`src/rtl/dispatch_steer_pkg.sv`:
```
// Shared types for the dispatch steering stage.
// Entry layout and FU class encodings.
package dispatch_steer_pkg;

  localparam int INST_ID_BITS = 6;
  localparam int PRN_BITS     = 6;
  localparam int MAX_OPERANDS = 3;
  localparam int NUM_CLASSES  = 4;
  localparam int CLASS_BITS   = $clog2(NUM_CLASSES);

  typedef enum logic [CLASS_BITS-1:0] {
    FU_ALU,
    FU_LSU,
    FU_BR,
    FU_MUL
  } fu_class_t;

  typedef struct packed {
    logic [INST_ID_BITS-1:0]                 id;
    logic [31:0]                             instr;
    logic [63:0]                             pc;
    fu_class_t                               fu_class;
    logic [MAX_OPERANDS-1:0]                 op_valid;
    logic [MAX_OPERANDS-1:0]                 op_ready;
    logic [MAX_OPERANDS-1:0][PRN_BITS-1:0]   op_prn;
    logic [MAX_OPERANDS-1:0]                 out_valid;
    logic [MAX_OPERANDS-1:0][PRN_BITS-1:0]   out_prn;
  } dispatch_entry_t;

endpackage

```
`src/rtl/dispatch_steer_rr_arbiter.sv`:
```
// Round-robin pick: first request at or after ptr,
// wrapping modulo N.
module rr_arbiter #(
  parameter int N = 4,
  parameter int W = (N > 1) ? $clog2(N) : 1
) (
  input  logic [N-1:0] req,
  input  logic [W-1:0] ptr,
  output logic [N-1:0] gnt,
  output logic [W-1:0] gnt_idx,
  output logic         any
);

  logic [W-1:0] idx;

  always_comb begin
    gnt     = '0;
    gnt_idx = '0;
    any     = 1'b0;
    idx     = '0;
    for (int i = 0; i < N; i++) begin
      idx = W'((int'(ptr) + i) % N);
      if (!any && req[idx]) begin
        any      = 1'b1;
        gnt[idx] = 1'b1;
        gnt_idx  = idx;
      end
    end
  end

endmodule

```
`src/rtl/dispatch_steer.sv`:
```
// In-order dispatch buffer steering the head entry
// to a ready issue queue of the matching FU class.
module dispatch_steer
  import dispatch_steer_pkg::*;
#(
  parameter int FU_COUNT = 4,
  parameter int FU_CLASS [FU_COUNT] = '{0, 1, 2, 3},
  parameter int BUF_DEPTH = 2
) (
  input  logic                                    clk,
  input  logic                                    rst,
  input  logic                                    flush,
  input  logic                                    in_valid,
  output logic                                    in_ready,
  input  logic [INST_ID_BITS-1:0]                 in_inst_id,
  input  logic [31:0]                             in_raw_instr,
  input  logic [63:0]                             in_pc,
  input  logic [CLASS_BITS-1:0]                   in_fu_class,
  input  logic [MAX_OPERANDS-1:0]                 in_prn_input_valid,
  input  logic [MAX_OPERANDS-1:0]                 in_prn_input_ready,
  input  logic [MAX_OPERANDS-1:0][PRN_BITS-1:0]   in_prn_input,
  input  logic [MAX_OPERANDS-1:0]                 in_prn_output_valid,
  input  logic [MAX_OPERANDS-1:0][PRN_BITS-1:0]   in_prn_output,
  input  logic [FU_COUNT-1:0][MAX_OPERANDS-1:0]   set_prn_ready,
  input  logic [FU_COUNT-1:0][MAX_OPERANDS-1:0][PRN_BITS-1:0] set_prn,
  input  logic [FU_COUNT-1:0]                     iq_queue_ready,
  output logic [FU_COUNT-1:0]                     iq_inst_valid,
  output logic [INST_ID_BITS-1:0]                 iq_inst_id,
  output logic [31:0]                             iq_raw_instr,
  output logic [63:0]                             iq_pc,
  output logic [MAX_OPERANDS-1:0]                 iq_prn_input_valid,
  output logic [MAX_OPERANDS-1:0]                 iq_prn_input_ready,
  output logic [MAX_OPERANDS-1:0][PRN_BITS-1:0]   iq_prn_input,
  output logic [MAX_OPERANDS-1:0]                 iq_prn_output_valid,
  output logic [MAX_OPERANDS-1:0][PRN_BITS-1:0]   iq_prn_output,
  output logic [31:0]                             stall_cycles,
  output logic                                    err_no_fu
);

  localparam int FU_W  = (FU_COUNT > 1) ? $clog2(FU_COUNT) : 1;
  localparam int PTR_W = $clog2(BUF_DEPTH);

  dispatch_entry_t         mem [BUF_DEPTH];
  logic [PTR_W-1:0]        head;
  logic [PTR_W-1:0]        tail;
  logic [PTR_W:0]          count;
  logic [FU_W-1:0]         rr_ptr [NUM_CLASSES];

  dispatch_entry_t         head_e;
  dispatch_entry_t         push_e;
  logic                    head_valid;
  logic                    full;
  logic                    push;
  logic                    pop;
  logic                    no_fu;
  logic [FU_COUNT-1:0]     cls_hit;
  logic [FU_COUNT-1:0]     req;
  logic [FU_COUNT-1:0]     gnt;
  logic [FU_W-1:0]         gnt_idx;
  logic [FU_W-1:0]         rr_next;
  logic                    gnt_any;
  logic [MAX_OPERANDS-1:0] wake_mem [BUF_DEPTH];
  logic [MAX_OPERANDS-1:0] wake_in;

  function automatic logic hit(
    input logic [PRN_BITS-1:0] prn,
    input logic [FU_COUNT-1:0][MAX_OPERANDS-1:0] rdy,
    input logic [FU_COUNT-1:0][MAX_OPERANDS-1:0][PRN_BITS-1:0] tag
  );
    logic h;
    h = 1'b0;
    for (int k = 0; k < FU_COUNT; k++)
      for (int m = 0; m < MAX_OPERANDS; m++)
        if (rdy[k][m] && tag[k][m] == prn) h = 1'b1;
    return h;
  endfunction

  always_comb begin
    wake_in = '0;
    for (int b = 0; b < BUF_DEPTH; b++) wake_mem[b] = '0;
    for (int j = 0; j < MAX_OPERANDS; j++) begin
      wake_in[j] = in_prn_input_valid[j] &&
                   hit(in_prn_input[j], set_prn_ready, set_prn);
      for (int b = 0; b < BUF_DEPTH; b++)
        wake_mem[b][j] = mem[b].op_valid[j] &&
                         hit(mem[b].op_prn[j], set_prn_ready, set_prn);
    end
  end

  always_comb begin
    push_e           = '0;
    push_e.id        = in_inst_id;
    push_e.instr     = in_raw_instr;
    push_e.pc        = in_pc;
    push_e.fu_class  = fu_class_t'(in_fu_class);
    push_e.op_valid  = in_prn_input_valid;
    push_e.op_ready  = (in_prn_input_ready & in_prn_input_valid) | wake_in;
    push_e.op_prn    = in_prn_input;
    push_e.out_valid = in_prn_output_valid;
    push_e.out_prn   = in_prn_output;
  end

  assign head_e     = mem[head];
  assign head_valid = (count != '0);
  assign full       = (count == (PTR_W+1)'(BUF_DEPTH));
  assign in_ready   = !full && !flush;
  assign push       = in_valid && in_ready;

  always_comb begin
    cls_hit = '0;
    for (int f = 0; f < FU_COUNT; f++)
      cls_hit[f] = (FU_CLASS[f] == int'(head_e.fu_class));
  end

  assign req   = cls_hit & iq_queue_ready & {FU_COUNT{head_valid}};
  assign no_fu = head_valid && !(|cls_hit);

  rr_arbiter #(.N(FU_COUNT), .W(FU_W)) u_arb (
    .req     (req),
    .ptr     (rr_ptr[head_e.fu_class]),
    .gnt     (gnt),
    .gnt_idx (gnt_idx),
    .any     (gnt_any)
  );

  assign pop     = head_valid && gnt_any && !flush;
  assign rr_next = (gnt_idx == FU_W'(FU_COUNT - 1)) ? '0 : gnt_idx + 1'b1;

  assign iq_inst_valid       = pop ? gnt : '0;
  assign iq_inst_id          = head_valid ? head_e.id : '0;
  assign iq_raw_instr        = head_valid ? head_e.instr : '0;
  assign iq_pc               = head_valid ? head_e.pc : '0;
  assign iq_prn_input_valid  = head_valid ? head_e.op_valid : '0;
  assign iq_prn_input        = head_valid ? head_e.op_prn : '0;
  assign iq_prn_output_valid = head_valid ? head_e.out_valid : '0;
  assign iq_prn_output       = head_valid ? head_e.out_prn : '0;
  // Queue ignores wakeups landing with the insert, so forward them here
  assign iq_prn_input_ready  = head_valid ?
    (head_e.op_ready | wake_mem[head]) & head_e.op_valid : '0;

  always_ff @(posedge clk or posedge rst) begin
    if (rst) begin
      head         <= '0;
      tail         <= '0;
      count        <= '0;
      stall_cycles <= '0;
      err_no_fu    <= 1'b0;
      for (int c = 0; c < NUM_CLASSES; c++) rr_ptr[c] <= '0;
      for (int b = 0; b < BUF_DEPTH; b++) mem[b] <= '0;
    end else if (flush) begin
      head  <= '0;
      tail  <= '0;
      count <= '0;
    end else begin
      for (int b = 0; b < BUF_DEPTH; b++)
        mem[b].op_ready <= mem[b].op_ready | wake_mem[b];
      if (push) begin
        mem[tail] <= push_e;
        tail      <= tail + 1'b1;
      end
      if (pop) begin
        head                    <= head + 1'b1;
        rr_ptr[head_e.fu_class] <= rr_next;
      end
      unique case ({push, pop})
        2'b10:   count <= count + 1'b1;
        2'b01:   count <= count - 1'b1;
        default: count <= count;
      endcase
      if (no_fu) err_no_fu <= 1'b1;
      if (head_valid && !pop && stall_cycles != '1)
        stall_cycles <= stall_cycles + 1'b1;
    end
  end

endmodule

```
`config.mk`:
```
export PLATFORM = ihp-sg13g2
export DESIGN_NAME = dispatch_steer
export DESIGN_NICKNAME = d
export VERILOG_FILES = /design/src/rtl/dispatch_steer_pkg.sv /design/src/rtl/dispatch_steer_rr_arbiter.sv /design/src/rtl/dispatch_steer.sv
export SDC_FILE = /design/constraint.sdc
export NUM_CORES = 1
export LEC_CHECK = 0
export ABC_AREA = 1
export BUFFER_PORTS_ARGS = -buffer_cell sg13g2_buf_2
export CAP_MARGIN = 25
export CELL_PAD_IN_SITES_DETAIL_PLACEMENT = 1
export CELL_PAD_IN_SITES_GLOBAL_PLACEMENT = 2
export CORE_MARGIN = 22
export CORE_UTILIZATION = 36
export CTS_BUF_LIST = sg13g2_buf_4 sg13g2_buf_8 sg13g2_buf_16
export CTS_CLUSTER_DIAMETER = 60
export CTS_CLUSTER_SIZE = 6
export DETAILED_ROUTE_END_ITERATION = 10
export PLACE_DENSITY_LB_ADDON = 0.05
export SLEW_MARGIN = 20
export SYNTH_ARGS = -nofsm -noshare
export SYNTH_HDL_FRONTEND = slang
export SYNTH_SLANG_ARGS = --single-unit
```
`constraint.sdc`:
```
create_clock -name clk -period 6.9 [get_ports clk]
set_input_delay 0.345 -clock clk [delete_from_list [all_inputs] [get_ports clk]]
set_output_delay 0.345 -clock clk [all_outputs]
set_load 0.01 [all_outputs]
```
==> impl_metrics.toml, run 1 <==
[worst_setup_path]
critical_path_class = "reg -> out"
crit_start = "mem[28]"
cp_max_fo = 8
end_kind = "primary output"
r2r_start = "stall_cycles[1]"
crit_path_start_kind = "register"
arrival_ns = 2.53
cp.required_ns = 6.55

[routing]
drt_iter0_drc = 2317
ant_nets = 0
first_pass_iters = 5
drc = 0
wl_per_cell_um = 44.38
routed_wl_um = 173500
avgViaCountPerCell = 7.030
num_vias = 27490

[logic_synthesis]
synth-simple-area-share = 0.2169
yosys.area.top_type = "dfrbpq_1"
synth_compound_area_frac = 0.2175
muxShareOfSynthArea = 0.001268
yosysWarnings = 1
synth_fp_nets = 3576
synthesis.area_mm2 = 0.04294
ys_types = 31
ys_top_cells_by_area = "dfrbpq_1 (38%), a21oi_1 (10%), nand2_1 (8.3%)"
ys_ff_latch = 334
synth-xor-area-share = 0.08014
synth_comb_area_leader = "compound AO/OA/AOI/OAI gates"
synthCells = 3335
avgSynthCellArea_um2 = 12.87
ys_seq_area_frac = 0.3812
yosysTopAreaCellShare = 0.3812

[clock_tree]
clock-root-buffer = "buf_16"
clockBufferDepth = 3
cts_setup_buffers = 0
clkLatencyLatePin_ns = 0.32
cts_hold_buf = 0
clock-sinks = 334
ctsResizeCount = 0
cts-buffers-inserted = 79
h-tree-depth = 4
clk_pin_slew_ns = 0.02
tritoncts = "done"

[timing]
final.period_utilization = 0.4165
hold_violations = 0
skew_ns = 0.01502
rsz0062_at_grt = "no"
drv_fanout = 1
worst_slew_pin_slew_ns = 0.4881
period_needed_ns = 2.874
maxSlewViolCount = 0
max_freq_ghz = 0.3480
setup_viol = 0
tns_ns = 0
relSlewSlack = 0.8053

[final_layout]
nets = 4132
antenna_cells = 0
final_core_util = 0.4277
area_growth_pct = 18.27
drive_gt1_frac = 0.1358
n_fill_cell = 8739
finalInstanceArea_mm2 = 0.05078

[pwr]
power_leakage_nw = 4147
power_mw = 9.179
p_int_mw = 6.131
power_density_mw_per_mm2 = 180.8
ir_worst_vdd_uv = 14720
seq_power_share = 0.409
combPwrFrac = 0.321
pwr-share-clk = 0.270
swShare = 0.3316
p_switching_mw = 3.043

[min_path]
hp-class = "in -> reg"
worstHoldStart = "in_raw_instr[24]"

[placed_design]
gp_congestion = 0.6319
hpwlAfterDp_um = 137900
io_buffer_count = 424
dpl_cell_area_mm2 = 0.04693

[die]
io_pins = 426
die-height_um = 389.4
core_area_mm2 = 0.1187
rows = 91
die-width_um = 389.4
tapCellCount = 0
initial_core_util = 0.3617
die_area_mm2 = 0.1516

[grt]
grt_pass1_wl_um = 243900
grt_max_degree = 17
antenna_found_initial = 0
gr-usage-all-layers = 0.1443
gr-total-overflow = 0
grt_pass1_vias = 27820

[outcome]
failed_checks = "max-fanout violations"
status = "complete, but fails checks"

[run]
max_cap_violations = 0
## path summary, 6_finish.rpt
path                                         end  slack, ns  cells after the start
hold / removal                          mem[135]       0.20                      3
hold reg to reg                 stall_cycles[28]       0.30                      1
setup reg to reg                 stall_cycles[8]       4.30                     15
setup / recovery           iq_prn_input_ready[1]       4.03                     13
max in group asynchronous        stall_cycles[7]       5.17                      8
min in group asynchronous               mem[114]       0.39                      2
## synth_stat cells
library cell	instances
nand2_1	490
a21oi_1	484
nor2_1	392
buf_1	334
dfrbpq_1	334
inv_1	310
a22oi_1	218
o21ai_1	164
xnor2_1	147
nand4_1	111
xor2_1	90
a221oi_1	57
nand3_1	57
nor4_1	33
nor3_1	28
a21o_1	21
nand2b_1	10
nand2_2	9
and3_1	7
nor2b_1	7
nor3_2	7
buf_16	4
nand3b_1	4
and2_1	3
buf_4	3
buf_8	3
mux2_1	3
and4_1	2
inv_2	1
or2_1	1
tielo	1
## logic make-up (layout without fill, tap and decap cells)
group | after synthesis | count (layout)
other | 1 | 1
and+or+nand+nor | 1161 | 1161
DFF | 334 | 334
AOI/OAI and AO/OA | 944 | 944
buffers and inverters | 655 | 1230
muxes | 3 | 3
xor gates and xnor gates | 237 | 237
## routing by layer
layer,wire length [um],track usage,vias to the layer above
Metal4,14490,0.02091,129
Metal5,2152,0.004066,-
Metal2,78260,0.3254,13270
Metal3,78620,0.2368,1498
Metal1,-,-,12600
## cell usage in the layout (no fill, tap or decap), types with 3 or more instances in the layout
| cell type | count |
|---|---|
| a21o_1 | 21 |
| a21oi_1 | 484 |
| a221oi_1 | 57 |
| a22oi_1 | 218 |
| and2_1 | 3 |
| and3_1 | 7 |
| buf_1 | 395 |
| buf_16 | 81 |
| buf_2 | 424 |
| buf_8 | 3 |
| dfrbpq_1 | 334 |
| inv_1 | 320 |
| inv_2 | 5 |
| mux2_1 | 3 |
| nand2_1 | 490 |
| nand2_2 | 9 |
| nand2b_1 | 10 |
| nand3_1 | 57 |
| nand3b_1 | 4 |
| nand4_1 | 111 |
| nor2_1 | 392 |
| nor2b_1 | 7 |
| nor3_1 | 28 |
| nor3_2 | 7 |
| nor4_1 | 33 |
| o21ai_1 | 164 |
| xnor2_1 | 147 |
| xor2_1 | 90 |
## registers in the layout, indices dropped and copies added, names as in the netlist
name	flops
mem	298
stall_cycles	32
count	2
head	1
tail	1
## worst max-delay path, stage by stage (launching register included)
cell      delay [ns]
dfrbpq_1        0.32
inv_1           0.13
buf_1           0.38
nor2_1          0.11
nor4_1          0.24
nand4_1         0.25
o21ai_1         0.11
nor2_1          0.07
nand3_1         0.11
nand2_1         0.07
nand2b_1        0.08
o21ai_1         0.07
nor2_1          0.14
buf_2           0.13
## power by group through the flow
stage	combinational (mW)	sequential (mW)	clock, mW
after global placement	2.84	3.74	0
after detailed placement	2.90	3.75	0
after floorplan	1.73	3.61	0
final	2.95	3.75	2.48
after CTS	2.92	3.74	2.50
after global routing	3.22	3.80	2.58
## metrics by stage
step	hold WS [ns]	worst slack (ns)	instances
finish	0.2018	4.026	3910
global route	0.1159	3.823	3910
CTS	0.08675	4.031	3910
detailed placement	0.2846	4.252	3810
global placement	0.2797	4.385	3810
floorplan	0.2682	0.7203	3335
## cell type report
type / count / area (um^2) / area share
multi-input cells: 2345 / 22150 / 0.4362
clock buffers: 84 / 3745 / 0.07375
repair buffers: 819 / 6713 / 0.1322
inverters: 311 / 1695 / 0.03337
flip-flops and latches: 334 / 16360 / 0.3222
tie cells: 1 / 7.258 / 0.0001429
clock inverters: 16 / 105.2 / 0.002072
(Power assumes the default switching activity.)
==> run 2, diff against run 1 <==
==> constraint.sdc (replaced) <==
create_clock -name clk -period 2.8 [get_ports clk]
set_input_delay 0.14 -clock clk [delete_from_list [all_inputs] [get_ports clk]]
set_output_delay 0.14 -clock clk [all_outputs]
set_load 0.01 [all_outputs]
==> run 2 against run 1 <==
The run still ends with max-fanout violations unresolved. Clock skew up 0.0036 ns. Sequential share of layout area down 1.4 points. Hold slack worse by 0.15 ns. Power up 150%. First-iteration DRC count down 7.6%. Count of clock-buffer cells in the layout unchanged. Core utilization up 2.0 points. Register-to-register slack worse by 3.9 ns. Combinational power rose to 2.5 times the previous value. Routed wire length up 1.2%. Critical path type unchanged. Largest power group unchanged.
==> impl_metrics.toml, run 2 (synthesis gave the netlist of run 1 again) <==
[outcome]
status = "complete, but fails checks"
failed_checks = "max-fanout violations"

[timing]
setup_viol = 0
final.period_utilization = 0.9011
max_freq_ghz = 0.3963
period_needed_ns = 2.523
hold_violations = 0
drv_fanout = 1
relSlewSlack = 0.7321
rsz0062_at_grt = "no"
tns_ns = 0
worst_slew_pin_slew_ns = 0.6718
maxSlewViolCount = 0
skew_ns = 0.01866
hold_ws_ns = 0.04906

[clock_tree]
clockBufferDepth = 3
clkLatencyLatePin_ns = 0.33
cts-buffers-inserted = 79
clock-root-buffer = "buf_16"
clk_pin_slew_ns = 0.02
tritoncts = "done"
h-tree-depth = 4
clock-sinks = 334

[die]
tapCellCount = 0
io_pins = 426
die-height_um = 389.4
die-width_um = 389.4
core_area_mm2 = 0.1187
rows = 91
initial_core_util = 0.3617
die_area_mm2 = 0.1516

[grt]
grt_max_degree = 17
gr-total-overflow = 0
grt_pass1_vias = 28850
gr-usage-all-layers = 0.1463
antenna_found_initial = 0
grt_pass1_wl_um = 247400

[routing]
first_pass_iters = 6
drt_iter0_drc = 2142
avgViaCountPerCell = 6.922
num_vias = 28150
drc = 0
wl_metal4_um = 15530
wl_per_cell_um = 43.20
wirelength_metal2_um = 78310
highest-signal-layer = "Metal5"
ant_nets = 0
routed_wl_um = 175600
dr_wl_metal3_um = 79580

[worst_setup_path]
crit_family = "simple AND/OR/NAND/NOR gates"
cp_slowest_cell = "dfrbpq_1"
end_kind = "primary output"
path_buf_inv = 3
cp.required_ns = 2.66
crit_path_max_incr_delay_ns = 0.33
arrival_ns = 2.38
cp_cell_sequence = "inv_1, buf_2, a22oi_1, nand2b_1, nor4_1, nand3_1, nand2_1, nor2_1, nand3_1, nand2_1, nand2b_1, o21ai_1, nor2_1, buf_2"
crit_path_start_kind = "register"
critical_path_class = "reg -> out"
cp_max_fo = 8

[final_layout]
largestRegisters = "mem (298), stall_cycles (32), count (2)"
antenna_cells = 0
largest_register_ffs = 298
area_growth_pct = 23.83
drive_gt1_frac = 0.1380
nets = 4289
largest_register = "mem"
layout_commonest_cell = "nand2_1"
final_cell_mix = "nand2_1 (490), a21oi_1 (484), buf_2 (450)"

[placed_design]
gp_congestion = 0.6580
hpwlAfterDp_um = 139400
io_buffer_count = 424

[min_path]
hp-class = "in -> reg"

[pwr]
power_density_mw_per_mm2 = 426.6
ir_worst_vdd_uv = 18600
power_leakage_nw = 4025

[run]
max_cap_violations = 0
==> run 2: changes by cell type in the layout (fill, tap and decap cells not counted), sizes merged <==
cell	change
buf	+28
dlygate4sd3	+129
inv	-1
==> run 2: metrics by stage <==
stage | instance area, um^2 | setup slack, ns | power [mW] | std cells | util
after floorplan | 42940 | 0.9555 | 13.04 | 3335 | -
after global placement | 47210 | 0.4695 | 16.18 | 3838 | 0.3977
after detailed placement | 47210 | 0.3726 | 16.36 | 3838 | 0.3977
after CTS | 53000 | 0.2111 | 22.62 | 4056 | 0.4465
after global routing | 53170 | 0.01607 | 23.74 | 4066 | 0.4479
final | 53170 | 0.2769 | 22.68 | 4066 | 0.4479
==> run 2: power by group <==
part	internal (mW)	switching, mW
clock	4.29	1.82
combinational	2.58	4.80
sequential	8.38	0.812
==> run 2: routing by layer <==
metal / vias to the layer above / track usage
Metal3: 1484 / 0.2411
Metal1: 12940 / -
Metal2: 13530 / 0.3220
Metal4: 188 / 0.02775
Metal5: - / 0.004399
==> run 2: cell type report <==
cell class,count,area [um^2]
clock buffer,84,3745
multi-input combinational,2345,22150
clock inverter,15,99.79
fill,8638,65550
inverter,311,1700
sequential,334,16360
timing repair buffer,976,9101
tie,1,7.258
==> run 2: path summary, 6_finish.rpt <==
check                                      start                    end  slack [ns]  cells after the start
worst max-delay path                     mem[31]  iq_prn_input_ready[1]        0.28                     14
min in group asynchronous                    rst                 mem[2]        0.25                      3
max in group asynchronous                    rst       stall_cycles[14]        1.80                      6
worst min register to register  stall_cycles[28]       stall_cycles[28]        0.29                      1
worst min-delay path                    in_pc[8]                mem[55]        0.05                      3
worst max register to register   stall_cycles[0]        stall_cycles[0]        0.37                     13
==> run 2: worst reg2reg max path, stage delays in order, from the launching register on <==
cell and delay, ns:
dfrbpq_1 0.23, nand2_2 0.09, nor3_2 0.12, nand4_1 0.26, nor3_2 0.19, nand3_1 0.18, nor3_2 0.18, nand3_1 0.20
nor3_2 0.16, nand2_2 0.11, nand2_2 0.05, buf_1 0.16, buf_1 0.22, xnor2_1 0.13
==> run 2: what timing repair did <==
item	CTS	global route
setup buffers	0	0
hold endpoints to repair	234	18
setup endpoints to repair	0	2
hold buffers	119	10
gates resized for setup	0	1
==> run 3, diff against run 2 <==
--- a/config.mk
+++ b/config.mk
@@ -5,13 +5,12 @@
 export SDC_FILE = /design/constraint.sdc
 export NUM_CORES = 1
 export LEC_CHECK = 0
-export ABC_AREA = 1
 export BUFFER_PORTS_ARGS = -buffer_cell sg13g2_buf_2
 export CAP_MARGIN = 25
 export CELL_PAD_IN_SITES_DETAIL_PLACEMENT = 1
 export CELL_PAD_IN_SITES_GLOBAL_PLACEMENT = 2
 export CORE_MARGIN = 22
-export CORE_UTILIZATION = 36
+export CORE_UTILIZATION = 39
 export CTS_BUF_LIST = sg13g2_buf_4 sg13g2_buf_8 sg13g2_buf_16
 export CTS_CLUSTER_DIAMETER = 60
 export CTS_CLUSTER_SIZE = 6
==> run 3 against run 2 <==
The flow still finishes with violations (max-fanout violations). Power fell by 9.1%. Clock skew rose by 0.0098 ns. Setup slack improved by 0.26 ns. Sequential share of layout area rose by 0.56 points. Highest routed layer unchanged. Critical path depth fell by 5. Synthesized area fell by 1.9%. Flip-flop and latch count did not move. Critical endpoint is now iq_prn_input_ready[0]. First-iteration DRC count fell by 49%. Register-to-register slack improved by 0.38 ns. Clock power fell by 0.8%. Count of clock-buffer cells in the layout fell by 1. Routed wire length fell by 23%.
==> impl_metrics.toml, run 3 <==
[routing]
routed_wl_um = 134900
drc = 0
wirelength_metal2_um = 70910
first_pass_iters = 5
num_vias = 20260
dr_wl_metal3_um = 59110
avgViaCountPerCell = 6.423
wl_metal4_um = 4455
drt_iter0_drc = 1085
ant_nets = 0
wl_per_cell_um = 42.77

[clock_tree]
clock-root-buffer = "buf_16"
clockBufferDepth = 3
cts-buffers-inserted = 79
clock-sinks = 334
tritoncts = "done"
h-tree-depth = 4
clkLatencyLatePin_ns = 0.34
clk_pin_slew_ns = 0.02
cts_hold_buf = 126
cts_setup_buffers = 0
ctsResizeCount = 0

[placed_design]
hpwlAfterDp_um = 105400
io_buffer_count = 424
gp_congestion = 0.5547
place_inst = 2918

[worst_setup_path]
cp_cell_sequence = "buf_1, xor2_1, nor3_1, a22oi_1, nand4_1, o21ai_1, mux2_1, nor2b_1, buf_2"
cp_max_fo = 8
cp.required_ns = 2.66
critical_path_class = "reg -> out"
end_kind = "primary output"
arrival_ns = 2.12
crit_path_max_incr_delay_ns = 0.35
crit_path_start_kind = "register"
cp_slowest_cell = "dfrbpq_1"
crit_family = "buffers and inverters"
path_buf_inv = 2

[grt]
gr-usage-all-layers = 0.1244
grt_pass1_wl_um = 190600
gr-total-overflow = 0
grt_max_degree = 17
antenna_found_initial = 0
grt_pass1_vias = 21670

[timing]
maxSlewViolCount = 0
hold_violations = 0
worst_slew_pin_slew_ns = 0.4847
skew_ns = 0.02851
drv_fanout = 1
setup_viol = 0
relSlewSlack = 0.8067
period_needed_ns = 2.258
tns_ns = 0
rsz0062_at_grt = "no"
final.period_utilization = 0.8065
max_freq_ghz = 0.4428

[logic_synthesis]
yosys.area.top_type = "dfrbpq_1"
ys_top_cells_by_area = "dfrbpq_1 (39%), xnor2_1 (14%), mux2_1 (13%)"
synthTopCellsByCount = "xnor2_1 (412), dfrbpq_1 (334), mux2_1 (296)"
yosysTopAreaCellShare = 0.3886
ys_seq_area_frac = 0.3886
ys_types = 31
ys_ff_latch = 334
synthesis.area_mm2 = 0.04211
synth_fp_nets = 2704
post-synth-top-count-cell = "xnor2_1"
yosys_most_used_dff = "dfrbpq_1"
synthCells = 2463
yosysWarnings = 1
avgSynthCellArea_um2 = 17.10

[final_layout]
layoutNonFillerInstCount = 3154
largest_register_ffs = 298
drive_gt1_frac = 0.1684
nets = 3379
layout_commonest_cell = "buf_2"
antenna_cells = 0
final_cell_mix = "buf_2 (430), xnor2_1 (412), dfrbpq_1 (334)"
area_growth_pct = 24.01
largest_register = "mem"
final_core_util = 0.4893
largestRegisters = "mem (298), stall_cycles (32), count (2)"

[die]
die-height_um = 372.6
rows = 86
io_pins = 426
die_area_mm2 = 0.1388
tapCellCount = 0
core_area_mm2 = 0.1067
initial_core_util = 0.3946
die-width_um = 372.6

[pwr]
ir_worst_vdd_uv = 7075
power_density_mw_per_mm2 = 394.9
power_leakage_nw = 3530

[run]
max_cap_violations = 0

[min_path]
hp-class = "in -> reg"

[outcome]
failed_checks = "max-fanout violations"
status = "complete, but fails checks"
==> run 3: changes by cell type in the layout (fill, tap and decap cells not counted), moves of 177 or more <==
cell,before,now
nand2_1,490,161
xor2_1,90,267
xnor2_1,147,412
inv_1,318,17
a21oi_1,484,151
mux2_1,3,296
nor2_1,392,16
==> run 3: logic make-up after synthesis <==
group,synth area share
buffers and inverters,0.05636
DFF,0.3886
AOI/OAI and AO/OA,0.04865
other,0.0001723
xor gates and xnor gates,0.2340
and+or+nand+nor,0.1438
muxes,0.1284
==> run 3: layer usage <==
metal / track usage / vias to the layer above / share of wire
Metal1: - / 9863 / -
Metal3: 0.1963 / 492 / 0.44
Metal4: 0.005410 / 26 / 0.033
Metal5: 0.0008119 / - / 0.0030
Metal2: 0.3066 / 9877 / 0.53
==> run 3: final cells by class <==
cell class              count  area [um^2]
flip-flops and latches    334        16360
multi-input cells        1810        23370
repair buffers            898         8580
clock buffers              83         3721
fillers                  6962        54510
clock inverters            14        101.6
tie cells                   1        7.258
inverters                  14        81.65
==> run 3: final timing paths <==
| kind | slack, ns | to | from | cells after the start |
|---|---|---|---|---|
| setup / recovery | 0.54 | iq_prn_input_ready[0] | mem[24] | 9 |
| min in group asynchronous | 0.43 | mem[57] | rst | 3 |
| hold reg to reg | 0.29 | stall_cycles[29] | stall_cycles[29] | 1 |
| setup reg to reg | 0.75 | stall_cycles[20] | head | 8 |
| hold / removal | 0.09 | count[0] | in_valid | 3 |
| max in group asynchronous | 1.39 | mem[285] | rst | 7 |
==> run 3: worst register-to-register path, delay by kind of cell (launching register included) <==
family                 cells  stage delay, ns
flip-flops                 1            0.18
AND/OR/NAND/NOR            4            0.91
XOR/XNOR                   1            0.12
buffers and inverters      1            0.16
multiplexers               2            0.56
==> run 3: power breakdown <==
part | switching, mW | internal (mW)
registers | 0.769 | 8.31
clock network | 1.79 | 4.27
logic | 2.74 | 2.74
==> run 3: stage by stage <==
stage	setup WS [ns]	power, mW	hold slack [ns]	instance area [um^2]
3_3_place_gp	0.8209	14.27	0.2808	46130
5_1_grt	0.2450	21.52	0.01032	52220
3_5_place_dp	0.7769	14.45	0.2886	46130
2_1_floorplan	1.001	12.61	0.2632	42120
6_report	0.5417	20.62	0.09493	52220
4_1_cts	0.5005	20.68	0.005030	52010
